[config.mk]
export PLATFORM = ihp-sg13g2
export DESIGN_NAME = aq_shift_reg_flat
export DESIGN_NICKNAME = d
export VERILOG_FILES = /design/src/rtl/aq_shift_reg_if.sv /design/src/rtl/aq_shift_reg.sv /design/src/flat_wrapper.sv
export SDC_FILE = /design/constraint.sdc
export NUM_CORES = 1
export LEC_CHECK = 0
export BUFFER_PORTS_ARGS = -buffer_cell sg13g2_buf_1
export CAP_MARGIN = 20
export CORE_MARGIN = 30
export CORE_UTILIZATION = 50
export DETAILED_ROUTE_END_ITERATION = 8
export GPL_TIMING_DRIVEN = 1
export HOLD_SLACK_MARGIN = 0.02
export PLACE_DENSITY_LB_ADDON = 0.1
export SKIP_LAST_GASP = 1
export SYNTH_ARGS = -nofsm -noshare
export SYNTH_HDL_FRONTEND = slang
export SYNTH_SLANG_ARGS = --single-unit
export TNS_END_PERCENT = 100
[constraint.sdc]
create_clock -name clock -period 1 [get_ports clock]
set_clock_uncertainty 0.1 [all_clocks]
set_input_delay 0.1 -clock clock [delete_from_list [all_inputs] [get_ports clock]]
set_output_delay 0.1 -clock clock [all_outputs]
set_load 0.02 [all_outputs]
[src/rtl/aq_shift_reg_if.sv]
// -----------------------------------------------------------------------------
// aq_shift_reg_if
// Purpose : groups the data, control and status signals of aq_shift_reg.
// Ports   : in, in_enable, op, shamt, lsb_in, out_enable  -> driven by master
//           out, count, done, state                       -> driven by slave
// Handshake: there is no valid/ready pair. Any value on the control signals
//           while in_enable=1 is consumed on every rising clock edge, and
//           in_enable=0 means "no transfer this cycle". The status signals
//           count, done and state are registered; out is combinational from
//           the register.
// -----------------------------------------------------------------------------
interface aq_shift_reg_if #(
    parameter int WIDTH = 64,
    parameter int CW    = 6
);
    logic [WIDTH-1:0] in;
    logic             in_enable;
    logic [1:0]       op;
    logic             shamt;
    logic [1:0]       lsb_in;
    logic             out_enable;
    logic [WIDTH-1:0] out;
    logic [CW-1:0]    count;
    logic             done;
    logic [1:0]       state;      // debug view: 0 IDLE, 1 RUN, 2 DONE

    modport master (
        output in, in_enable, op, shamt, lsb_in, out_enable,
        input  out, count, done, state
    );

    modport slave (
        input  in, in_enable, op, shamt, lsb_in, out_enable,
        output out, count, done, state
    );
endinterface

[src/rtl/aq_shift_reg.sv]
// -----------------------------------------------------------------------------
// aq_shift_reg
// Purpose : loadable shift register that performs STEPS shift operations per
//           run and then freezes (done) until the next load.
// Ports   : clock  - sole clock, rising edge
//           reset  - asynchronous, active-low reset
//           bus    - aq_shift_reg_if.slave (in, in_enable, op, shamt, lsb_in,
//                    out_enable, out, count, done, state)
// op      : 00 hold, 01 load, 10 arithmetic shift right, 11 logical shift left
// Config  : define AQ_SHIFT_REG_TRISTATE_EN to drive out to high-impedance when
//           out_enable=0; by default out is driven to zero instead.
// -----------------------------------------------------------------------------
module aq_shift_reg #(
    parameter int WIDTH = 64,
    parameter int STEPS = 32,
    parameter int CW    = 6
) (
    input  logic           clock,
    input  logic           reset,
    aq_shift_reg_if.slave  bus
);

    typedef enum logic [1:0] {
        IDLE = 2'd0,
        RUN  = 2'd1,
        DONE = 2'd2
    } state_t;

    localparam logic [1:0]    OP_HOLD  = 2'b00;
    localparam logic [1:0]    OP_LOAD  = 2'b01;
    localparam logic [1:0]    OP_ASR   = 2'b10;
    localparam logic [1:0]    OP_LSL   = 2'b11;
    localparam logic [CW-1:0] STEPS_C  = CW'(STEPS);

    logic [WIDTH-1:0] data_q, data_d;
    logic [CW-1:0]    count_q, count_d;
    logic             done_q, done_d;
    state_t           state_q, state_d;

    logic [WIDTH-1:0] shifted;
    logic [CW-1:0]    count_inc;

    // Shift result for the current op; only used when a shift executes.
    always_comb begin
        shifted = data_q;
        if (bus.op == OP_ASR) begin
            if (bus.shamt)
                shifted = {{2{data_q[WIDTH-1]}}, data_q[WIDTH-1:2]};
            else
                shifted = {data_q[WIDTH-1], data_q[WIDTH-1:1]};
        end else if (bus.op == OP_LSL) begin
            if (bus.shamt)
                shifted = {data_q[WIDTH-3:0], bus.lsb_in};
            else
                shifted = {data_q[WIDTH-2:0], bus.lsb_in[0]};
        end
    end

    assign count_inc = count_q + 1'b1;

    always_comb begin
        data_d  = data_q;
        count_d = count_q;
        done_d  = done_q;
        state_d = state_q;
        if (bus.in_enable) begin
            case (bus.op)
                OP_LOAD: begin
                    data_d  = bus.in;
                    count_d = '0;
                    done_d  = 1'b0;
                    state_d = IDLE;
                end
                OP_ASR, OP_LSL: begin
                    // Once done, shifts are ignored so count cannot pass STEPS.
                    if (!done_q) begin
                        data_d  = shifted;
                        count_d = count_inc;
                        done_d  = (count_inc == STEPS_C);
                        state_d = (count_inc == STEPS_C) ? DONE : RUN;
                    end
                end
                OP_HOLD: ;
                default: ;
            endcase
        end
    end

    always_ff @(posedge clock or negedge reset) begin
        if (!reset) begin
            data_q  <= '0;
            count_q <= '0;
            done_q  <= 1'b0;
            state_q <= IDLE;
        end else begin
            data_q  <= data_d;
            count_q <= count_d;
            done_q  <= done_d;
            state_q <= state_d;
        end
    end

    assign bus.count = count_q;
    assign bus.done  = done_q;
    assign bus.state = state_q;

`ifdef AQ_SHIFT_REG_TRISTATE_EN
    assign bus.out = bus.out_enable ? data_q : {WIDTH{1'bz}};
`else
    assign bus.out = bus.out_enable ? data_q : '0;
`endif

endmodule

[src/flat_wrapper.sv]
// flat-port wrapper written by rule: the top's interface ports become plain ports
module aq_shift_reg_flat 
#(
    parameter int WIDTH = 64,
    parameter int STEPS = 32,
    parameter int CW    = 6
)
  (clock, reset, bus_in, bus_in_enable, bus_op, bus_shamt, bus_lsb_in, bus_out_enable, bus_out, bus_count, bus_done, bus_state);
  aq_shift_reg_if #(.WIDTH(WIDTH), .CW(CW)) bus_i ();
  input  logic clock;
  input  logic reset;
  input wire logic [$bits(bus_i.in)-1:0] bus_in;
  input wire logic [$bits(bus_i.in_enable)-1:0] bus_in_enable;
  input wire logic [$bits(bus_i.op)-1:0] bus_op;
  input wire logic [$bits(bus_i.shamt)-1:0] bus_shamt;
  input wire logic [$bits(bus_i.lsb_in)-1:0] bus_lsb_in;
  input wire logic [$bits(bus_i.out_enable)-1:0] bus_out_enable;
  output wire logic [$bits(bus_i.out)-1:0] bus_out;
  output wire logic [$bits(bus_i.count)-1:0] bus_count;
  output wire logic [$bits(bus_i.done)-1:0] bus_done;
  output wire logic [$bits(bus_i.state)-1:0] bus_state;
  assign bus_i.in = bus_in;
  assign bus_i.in_enable = bus_in_enable;
  assign bus_i.op = bus_op;
  assign bus_i.shamt = bus_shamt;
  assign bus_i.lsb_in = bus_lsb_in;
  assign bus_i.out_enable = bus_out_enable;
  assign bus_out = bus_i.out;
  assign bus_count = bus_i.count;
  assign bus_done = bus_i.done;
  assign bus_state = bus_i.state;
  aq_shift_reg #(.WIDTH(WIDTH), .STEPS(STEPS), .CW(CW)) u_core (.clock(clock), .reset(reset), .bus(bus_i));
endmodule
==> results of run 1 <==
[final timing paths]
path                                               from                              end  slack, ns  cells after the start
max                         u_core.bus.done$_DFFE_PN0P_  u_core.bus.count[4]$_DFFE_PN0P_       0.02                      6
min                                           bus_op[1]  u_core.bus.count[4]$_DFFE_PN0P_       0.06                      4
max reg2reg                 u_core.bus.done$_DFFE_PN0P_  u_core.bus.count[4]$_DFFE_PN0P_       0.02                      6
min reg2reg                u_core.data_q[0]$_DFFE_PN0P_     u_core.data_q[0]$_DFFE_PN0P_       0.20                      2
max in group asynchronous                         reset    u_core.data_q[11]$_DFFE_PN0P_       0.45                      3
min in group asynchronous                         reset    u_core.data_q[61]$_DFFE_PN0P_       0.09                      2
[stage by stage]
step | hold slack [ns] | setup slack (ns) | cells | area [sq um] | util (%)
floorplan | 0.09701 | -0.01389 | 747 | 9812 | -
detailed placement | 0.1914 | -0.1426 | 963 | 11770 | 62.15
finish | 0.05612 | 0.01936 | 1063 | 13830 | 73.01
CTS | 0.02845 | -0.005134 | 1061 | 13700 | 72.30
global placement | 0.1856 | -0.08741 | 963 | 11770 | 62.15
global route | 0.07198 | -0.01863 | 1063 | 13830 | 73.01
[layer usage]
metal / GRT usage (%) / vias up
Metal1: - / 3178
Metal2: 22.94 / 2880
Metal3: 13.94 / 163
Metal4: 0 / 2
Metal5: 0 / -
[cell type report]
class / instances / area (sq um)
fill: 933 / 5113
clock inverter: 7 / 38.10
inverter: 66 / 359.3
sequential: 73 / 3594
clock buffer: 25 / 807.4
multi-input combinational: 546 / 5022
timing repair buffer: 346 / 4008
[state kept, by name (all words and copies together), names as in the netlist]
signal            cells
u_core.bus.count      6
u_core.bus.state      2
u_core.data_q        64
u_core.bus.done       1
[cell families (layout without fill, tap and decap cells)]
group | Yosys count | after routing | synth area share, %
DFF | 73 | 73 | 36.62
muxes | 4 | 4 | 0.7431
and+or+nand+nor | 275 | 275 | 24.19
buffers and inverters | 128 | 444 | 12.15
AOI/OAI and AO/OA | 267 | 267 | 26.30
[worst reg2reg max path, stage delays in order, from the launching register on]
cell and delay [ns]:
dfrbpq_2 0.18, a21o_2 0.18, buf_8 0.11, buf_16 0.08, buf_1 0.07, o21ai_1 0.09, o21ai_1 0.06
[what timing repair did]
| item | 4_1_cts | 5_1_grt |
|---|---|---|
| setup endpoints to repair | 1 | 49 |
| hold buffers | 66 | 0 |
| gates cloned | 0 | 0 |
| endpoints found under the hold margin | 65 | 0 |
| gates resized for setup | 0 | 47 |
| pin swaps | 0 | 1 |
| setup buffers | 0 | 2 |
[power groups by stage]
| stage | clock network, mW | registers, mW | logic [mW] |
|---|---|---|---|
| floorplan | 0 | 4.79 | 1.35 |
| global placement | 0 | 4.84 | 2.07 |
| detailed placement | 0 | 4.86 | 2.11 |
| CTS | 3.63 | 4.83 | 2.29 |
| global route | 3.75 | 4.89 | 2.58 |
| finish | 3.58 | 4.84 | 2.35 |
[placed cells by master, fill, tap and decap left out]
cell type,netlist,final
nand2_1,66,66
mux2_1,4,4
nor2_1,42,40
a21o_1,2,1
dfrbpq_1,73,63
a221oi_1,6,6
buf_1,37,176
nand3_1,3,3
and4_1,1,1
a21oi_1,185,185
dlygate4sd3_1,0,66
buf_4,1,13
buf_2,9,59
inv_1,66,73
o21ai_1,14,14
nor3_2,0,1
and2_1,65,65
nor2_2,23,25
a22oi_1,60,60
nand2b_1,64,64
nor2b_1,4,4
buf_16,5,18
or4_1,1,1
nand2_2,1,1
dfrbpq_2,0,10
nor3_1,2,1
nand4_1,1,1
buf_8,10,39
nand3b_1,2,2
a21o_2,0,1
==> summary.txt, run 1 <==
Area Overhead vs Synth - 41.57%
flops & latches, synth - 73
wire length on Metal4 - 790 um
Sw Ratio - 24.59%
Data arrival, critical path - 1.05 ns
Pre-antenna DRT Iters - 5
hpwl dp - 21260 um
vias per cell - 5.854
GR Util All Layers - 8.978%
Period minus WS final - 0.9806 ns
largest net degree at the start of global routing - 17
final hold vios - 0
Metal3 routed WL - 11840 um
final WL - 27030 um
CTS Buffer Depth - 2
fin. max-slew vios - 0
violated checks - max-fanout violations
max-fanout violation count - 1
Ports - 146
clock share of power - 33.2%
worst path required time - 1.07 ns
vias in the first global route - 6266
Core Footprint - 18940 sq um
drt drc - 0
Mean Syn Cell Area - 13.08 sq um
TritonCTS Sinks - 73
Int Pwr - 8.125 mW
Max Used Layer - Metal5
Net Switching - 2.650 mW
critical path, cell by cell - a21o_2, buf_8, buf_16, buf_1, o21ai_1, o21ai_1
first-pass GRT wire length - 41520 um
Cells after Synth - 747
Final Power - 10.77 mW
setup violators final - 0
Pwr per Cell Area - 779.1 nW/um^2
Tcrit/Tclk final - 98.06%
WS Path Type - flip-flop to flip-flop
syn nets - 820
MaxCap Viol Count - 0
Worst Tran Pin Value - 0.1728 ns
Root Buffer - buf_8
crit start category - flip-flop
leakage power - 436.8 nW
Hold Path Class - input pin to flip-flop
Warnings, synthesis - 1
Worst setup EP type - flip-flop
average wire per standard cell - 25.43 um
Top FF cell, synth - dfrbpq_1
starting density of the core - 51.57%
WP buf/inv - 3
Slowest-stage cell, CP - dfrbpq_2
area leader, netlist - dfrbpq_1
DRT Metal2 WL - 14390 um
fin nets - 1123
synth top area cells - dfrbpq_1 37%, a21oi_1 17%, a22oi_1 6.7%
Peak VDD IR - 0.02996 V
Synth top cells by count - 185 x a21oi_1, 73 x dfrbpq_1, 66 x inv_1, 66 x nand2_1, 65 x and2_1
Synth Cell Area - 9769 sq um
Slew HR - 93.11%
CP most frequent cell - o21ai_1
Die X-Extent - 199.8 um
htree depth - 4
post-synth top area share - 36.62%
cell family with most CP delay - compound AO/OA/AOI/OAI gates
Synth cell types - 26
CTS tree - built
initial antenna violation count - 0
Setup TNS - 0 ns
proportion of layout cells with a drive suffix above 1 - 15.71%
diodes inserted - 0
Die H - 199.8 um
outcome - finished, violations left
Clock Pin Slew Worst Setup and Hold Paths - 0.03 ns
n_taps - 0
total gr overflow - 0
Seq/Total Area, Yosys - 36.62%
DR vias - 6223
combinational fraction of design power - 21.8%
Post-DRT Antenna Nets - 0
most frequent cell after synthesis - a21oi_1
Skew-Pair Late Insertion Delay - 0.30 ns
crit-path max cell delay - 0.18 ns
GPL Wtd Cong - 0.5482
die area - 39910 sq um
RSZ-0062 raised after global routing - true
CTS buffer count - 17
crit path max fanout - 7
Max Clk Rate - 1020 MHz
IO buf count - 145
row cnt - 36
DR iter-0 viols - 482
register share of total power - 44.9%
(Power assumes the default switching activity.)
==> inputs of run 2 (changes only) <==
==> constraint.sdc (replaced) <==
create_clock -name clock -period 0.8 [get_ports clock]
set_clock_uncertainty 0.1 [all_clocks]
set_input_delay 0.08 -clock clock [delete_from_list [all_inputs] [get_ports clock]]
set_output_delay 0.08 -clock clock [all_outputs]
set_load 0.02 [all_outputs]
==> run 2 against run 1 <==
Effect of this change: the flow finishes with violations (max-fanout violations, negative setup slack); sequential share of layout area shrank 4.6 points; maximum frequency shrank 8.9%; critical path depth is the same; cell area grew 25%; critical path type unchanged; largest power group unchanged; highest routed layer unchanged.
==> summary.txt, run 2 (same netlist as run 1, synthesis figures left out) <==
CTS Buffer Depth - 2 (unchanged)
row cnt - 36 (unchanged)
n_taps - 0 (unchanged)
violated checks - max-fanout violations, negative setup slack
max-fanout violation count - 1 (unchanged)
Die H - 199.8 um (unchanged)
Setup WS post-layout - -0.2768 ns (-0.2961 ns)
Max Clk Rate - 928.7 MHz (-8.9%)
crit path max fanout - 8 (+1)
CP most frequent cell - buf_16
fin. max-slew vios - 0 (unchanged)
fin nets - 1235 (+10%)
die area - 39910 sq um (unchanged)
Net Switching - 4.065 mW (+53%)
GR Util All Layers - 10.76% (+1.8 points)
placed cell area - 12110 sq um (+2.9%)
reg-to-reg endpoint - u_core.data_q[40]$_DFFE_PN0P_
CTS tree - built
DR iter-0 viols - 1005 (+110%)
cell family with most CP delay - buffers and inverters
Clock Pin Slew Worst Setup and Hold Paths - 0.03 ns (about the same)
most frequent cells in the layout - 200 x buf_1, 170 x a21oi_1, 118 x buf_8
leakage power - 356.6 nW (-18%)
Post-DRT Antenna Nets - 0 (unchanged)
CP Depth - 6 (unchanged)
worst setup path end - u_core.data_q[40]$_DFFE_PN0P_
register share of total power - 38.2% (-6.7 points)
starting density of the core - 51.57% (unchanged)
DR vias - 7703 (+24%)
most common cell after layout, fill and taps aside - buf_1
largest net degree at the start of global routing - 17 (unchanged)
Reg2Reg Depth - 6 (unchanged)
Final Util - 91.26% (+18 points)
drt drc - 0 (unchanged)
vias in the first global route - 6947 (+11%)
Area Overhead vs Synth - 76.97%
crit-path max cell delay - 0.21 ns (+0.03 ns)
TritonCTS Sinks - 73 (unchanged)
diodes inserted - 0 (unchanged)
IO buf count - 145 (unchanged)
MaxCap Viol Count - 0 (unchanged)
Data arrival, critical path - 1.13 ns (+0.08 ns)
register-to-register setup slack - -0.28 ns (-0.30 ns)
WP buf/inv - 4 (+1)
Top reg by flops - u_core.data_q
proportion of layout cells with a drive suffix above 1 - 32.17% (+16 points)
Worst setup EP type - flip-flop
crit start category - flip-flop
crit path launch - u_core.bus.done$_DFFE_PN0P_
first-pass GRT wire length - 48780 um (+17%)
average wire per standard cell - 31.78 um (+25%)
post-route insts no fill - 1175 (+11%)
combinational fraction of design power - 32.7% (+11 points)
outcome - finished, violations left
Hold Path Class - input pin to async pin
Period minus WS final - 1.077 ns (+0.09611 ns)
Sw Ratio - 25.79% (+1.2 points)
critical path, cell by cell - a21o_2, buf_16, buf_16, buf_16, buf_1, a22oi_1
Root Buffer - buf_8
Ports - 146 (unchanged)
vias per cell - 6.556 (+12%)
Slowest-stage cell, CP - a21o_2
Tcrit/Tclk final - 134.6% (+37 points)
setup violators final - 143 (+143)
htree depth - 4 (unchanged)
clock share of power - 29.1% (-4.1 points)
Peak VDD IR - 0.01651 V (-45%)
Worst Tran Pin Value - 0.1692 ns (-0.003575 ns)
Slew HR - 93.25% (+0.14 points)
Int Pwr - 11.70 mW (+44%)
Skew-Pair Late Insertion Delay - 0.29 ns (about the same)
Pre-antenna DRT Iters - 5 (unchanged)
total gr overflow - 0 (unchanged)
CTS buffer count - 17 (unchanged)
RSZ-0062 raised after global routing - true
WS Path Type - flip-flop to flip-flop
Min Hold Slack - 0.04311 ns (-0.01300 ns)
Die X-Extent - 199.8 um (unchanged)
dpl cells - 994 (+3.2%)
final hold vios - 0 (unchanged)
Core Footprint - 18940 sq um (unchanged)
Pwr per Cell Area - 911.9 nW/um^2 (+17%)
final WL - 37340 um (+38%)
R2R Path Start - u_core.bus.done$_DFFE_PN0P_
worst path required time - 0.86 ns (-0.21 ns)
initial antenna violation count - 0 (unchanged)
hpwl dp - 21540 um (+1.3%)
GPL Wtd Cong - 0.5395 (-1.6%)
Final Instance Area - 17290 sq um (+25%)
max reg flops - 64 (unchanged)
==> run 2: cell count changes in the layout (fill, tap and decap cells not counted), moves of 27 or more <==
cell | previous run | this run
dfrbpq_1 | 63 | 5
dfrbpq_2 | 10 | 68
buf_16 | 18 | 45
buf_8 | 39 | 118
==> run 2: per-layer routing <==
metal | track usage [%] | routed length, um | vias to the layer above
Metal4 | 0.8584 | 4279 | 8
Metal5 | 0 | 27 | -
Metal3 | 15.00 | 13940 | 608
Metal2 | 28.82 | 19100 | 3677
Metal1 | - | - | 3410
==> run 2: power groups by stage <==
stage / clock network, mW / logic [mW] / registers (mW)
floorplan: 0 / 1.70 / 5.99
detailed placement: 0 / 2.82 / 6.03
CTS: 4.54 / 4.53 / 5.98
global route: 4.76 / 5.45 / 6.06
global placement: 0 / 2.77 / 6.00
finish: 4.59 / 5.15 / 6.03
==> run 2: what timing repair did <==
action	in CTS	in global routing
setup buffers	76	17
gates resized for setup	273	115
endpoints found under the setup margin	145	145
pin swaps	42	44
endpoints found under the hold margin	65	0
hold buffers	67	0
==> run 2: worst min-delay path by stage <==
stage | slack [ns] | cells past startpoint | startpoint | end
final | 0.04 | 2 | reset | u_core.bus.state[1]$_DFFE_PN0P_
after global routing | 0.03 | 2 | reset | u_core.data_q[25]$_DFFE_PN0P_
after CTS | 0.03 | 2 | reset | u_core.data_q[25]$_DFFE_PN0P_
after detailed placement | 0.19 | 3 | bus_in[63] | u_core.data_q[63]$_DFFE_PN0P_
after global placement | 0.19 | 2 | u_core.bus.state[0]$_DFFE_PN0P_ | u_core.bus.state[0]$_DFFE_PN0P_
after floorplan | 0.08 | 0 | reset | u_core.bus.count[3]$_DFFE_PN0P_
==> run 2: area by class of cell <==
cell class | instances | area (sq um)
Clock inverter | 7 | 38.10
Clock buffer | 25 | 807.4
Sequential cell | 73 | 3700
Fill cell | 492 | 1655
Multi-Input combinational cell | 546 | 5251
Inverter | 66 | 361.1
Timing Repair Buffer | 458 | 7131
==> run 2: through the flow <==
step / TNS (ns) / setup WS (ns) / total power [mW]
floorplan: -11.65 / -0.1954 / 7.692
global placement: -17.00 / -0.2862 / 8.766
detailed placement: -19.99 / -0.3084 / 8.847
CTS: -14.14 / -0.1756 / 15.04
global route: -23.19 / -0.3001 / 16.26
finish: -17.50 / -0.2768 / 15.76
==> run 2: worst reg2reg max path, delay by kind of cell, from the launching register on <==
family                 cells  stage delay, ns
buffers and inverters      4            0.34
AO/OA/AOI/OAI              2            0.31
flip-flops                 1            0.19
==> inputs of run 3 (changes only) <==
==> constraint.sdc (replaced) <==
create_clock -name clock -period 0.8 [get_ports clock]
set_clock_uncertainty 0.1 [all_clocks]
set_input_delay 0.08 -clock clock [delete_from_list [all_inputs] [get_ports clock]]
set_output_delay 0.08 -clock clock [all_outputs]
set_load 0.005 [all_outputs]
==> run 3 against run 2 <==
Effect of this change: the run still ends with max-fanout violations, negative setup slack unresolved; first-iteration DRC count fell by 48%; sequential share of layout area is 2.7 points higher; sequential power hardly changed; setup slack improved by 0.079 ns; core utilization decreased by 10 points; count of clock-buffer cells in the layout is the same; flip-flop and latch count unchanged; maximum frequency grew 7.9%; largest power group unchanged.
==> summary.txt, run 3 (same netlist as run 1, synthesis figures left out) <==
outcome - finished, violations left
violated checks - max-fanout violations, negative setup slack
CTS Buffer Depth - 2 (unchanged)
depth of the worst hold-timing path - 4
Tcrit/Tclk final - 124.7% (-9.9 points)
max reg flops - 64 (unchanged)
register-to-register setup slack - -0.20 ns (+0.08 ns)
Slowest-stage cell, CP - a21o_2
Worst setup EP type - flip-flop
WS Path Type - flip-flop to flip-flop
RSZ-0062 raised after global routing - true
TritonCTS Sinks - 73 (unchanged)
Setup WS post-layout - -0.1977 ns (+0.07906 ns)
Peak VDD IR - 0.03677 V (+120%)
htree depth - 4 (unchanged)
vias in the first global route - 6824 (-1.8%)
Net Switching - 3.336 mW (-18%)
most frequent cells in the layout - 197 x buf_1, 178 x a21oi_1, 112 x buf_2
Top reg by flops - u_core.data_q
n_taps - 0 (unchanged)
final hold vios - 0 (unchanged)
Hold Path Class - input pin to flip-flop
row cnt - 36 (unchanged)
Reg2Reg Depth - 6 (unchanged)
total gr overflow - 0 (unchanged)
Post-DRT Antenna Nets - 0 (unchanged)
Pre-antenna DRT Iters - 4 (-1)
MaxCap Viol Count - 0 (unchanged)
initial antenna violation count - 0 (unchanged)
Pwr per Cell Area - 922.6 nW/um^2 (+1.2%)
drt drc - 0 (unchanged)
Area Overhead vs Synth - 56.89%
Slew HR - 93.23% (about the same)
die area - 39910 sq um (unchanged)
largest net degree at the start of global routing - 17 (unchanged)
IO buf count - 145 (unchanged)
Clock Pin Slew Worst Setup and Hold Paths - 0.03 ns (about the same)
Sw Ratio - 23.60% (-2.2 points)
register share of total power - 42.4% (+4.2 points)
Min Hold Slack - 0.04231 ns (-0.0008030 ns)
starting density of the core - 51.57% (unchanged)
crit start category - flip-flop
first-pass GRT wire length - 45730 um (-6.3%)
setup violators final - 143 (unchanged)
crit path max fanout - 8 (unchanged)
vias per cell - 5.878 (-10%)
crit-path max cell delay - 0.19 ns (-0.02 ns)
DR vias - 6824 (-11%)
Period minus WS final - 0.9977 ns (-0.07906 ns)
leakage power - 388.1 nW (+8.8%)
CTS tree - built
DR iter-0 viols - 518 (-48%)
Max Clk Rate - 1002 MHz (+7.9%)
clock share of power - 31.7% (+2.6 points)
diodes inserted - 0 (unchanged)
combinational fraction of design power - 25.9% (-6.8 points)
most common cell after layout, fill and taps aside - buf_1
Ports - 146 (unchanged)
hpwl dp - 21630 um (+0.44%)
DP Worst Slack - -0.3468 ns (-0.03838 ns)
Data arrival, critical path - 1.07 ns (-0.06 ns)
GPL Wtd Cong - 0.5420 (+0.46%)
critical path, cell by cell - a21o_2, buf_8, buf_16, buf_1, nor2_2, a22oi_1
Die H - 199.8 um (unchanged)
fin nets - 1221 (-1.1%)
CTS buffer count - 17 (unchanged)
FILL cells - 772 (+57%)
fin. max-slew vios - 0 (unchanged)
Setup TNS - -10.87 ns (+6.628 ns)
GR Util All Layers - 9.945% (-0.81 points)
max-fanout violation count - 1 (unchanged)
worst path required time - 0.87 ns (about the same)
Root Buffer - buf_8
Worst Tran Pin Value - 0.1697 ns (+0.0004928 ns)
average wire per standard cell - 26.07 um (-18%)
Die X-Extent - 199.8 um (unchanged)
Skew-Pair Late Insertion Delay - 0.29 ns (about the same)
Core Footprint - 18940 sq um (unchanged)
Int Pwr - 10.80 mW (-7.7%)
Final Util - 80.91% (-10 points)
final WL - 30270 um (-19%)
proportion of layout cells with a drive suffix above 1 - 27.82% (-4.3 points)
==> run 3: changes by cell type in the layout (fill, tap and decap cells not counted), moves of 11 or more <==
cell    delta
nor2_1    +11
and2_2    -20
buf_2     +75
buf_8     -72
and2_1    +20
buf_16    -19
nor2_2    -11
==> run 3: worst max-delay path: cells and delay by family, from the launching register on <==
kind / cells / cell delay (ns)
compound gates: 2 / 0.25
flops: 1 / 0.18
simple gates: 1 / 0.06
buf+inv: 3 / 0.29
==> run 3: final cells by class <==
cell class                 instances  area [sq um]  area share (%)
sequential                        73          3700           24.14
multi-input combinational        546          5118           33.40
clock inverter                     7         38.10          0.2486
inverter                          66         359.3           2.344
clock buffer                      25         807.4           5.268
timing repair buffer             444          5303           34.60
==> run 3: path summary, 6_finish.rpt <==
path                                                 start                         endpoint
setup / recovery               u_core.bus.done$_DFFE_PN0P_    u_core.data_q[46]$_DFFE_PN0P_
hold / removal                                   bus_op[1]  u_core.bus.count[4]$_DFFE_PN0P_
setup reg to reg               u_core.bus.done$_DFFE_PN0P_    u_core.data_q[46]$_DFFE_PN0P_
hold reg to reg            u_core.bus.state[0]$_DFFE_PN0P_  u_core.bus.state[0]$_DFFE_PN0P_
max in group asynchronous                            reset    u_core.data_q[34]$_DFFE_PN0P_
min in group asynchronous                            reset    u_core.data_q[29]$_DFFE_PN0P_
==> run 3: repair_timing <==
item	in CTS	in global routing
setup buffers	72	11
endpoints found under the setup margin	143	150
endpoints found under the hold margin	67	0
resized for setup	181	31
hold buffers	68	0
pin swaps	50	5
==> run 3: through the flow <==
stage               total power, mW  instance area, sq um  cells
finish                        14.14                 15330   1161
global route                  14.71                 15330   1161
CTS                           13.92                 15090   1152
detailed placement            8.572                 12100    994
global placement              8.495                 12100    994
floorplan                     7.437                  9898    747
==> run 3: layer usage <==
layer | routed length [um] | GRT usage [%]
Metal5 | 0 | 0
Metal4 | 1662 | 0.5686
Metal3 | 12620 | 14.80
Metal2 | 15990 | 25.67
==> run 3: power by group through the flow <==
stage | combinational, mW | clock, mW | sequential, mW
4_1_cts | 3.41 | 4.54 | 5.97
6_report | 3.66 | 4.48 | 6.00
5_1_grt | 4.00 | 4.68 | 6.03
2_1_floorplan | 1.49 | 0 | 5.94
3_3_place_gp | 2.50 | 0 | 6.00
3_5_place_dp | 2.56 | 0 | 6.01
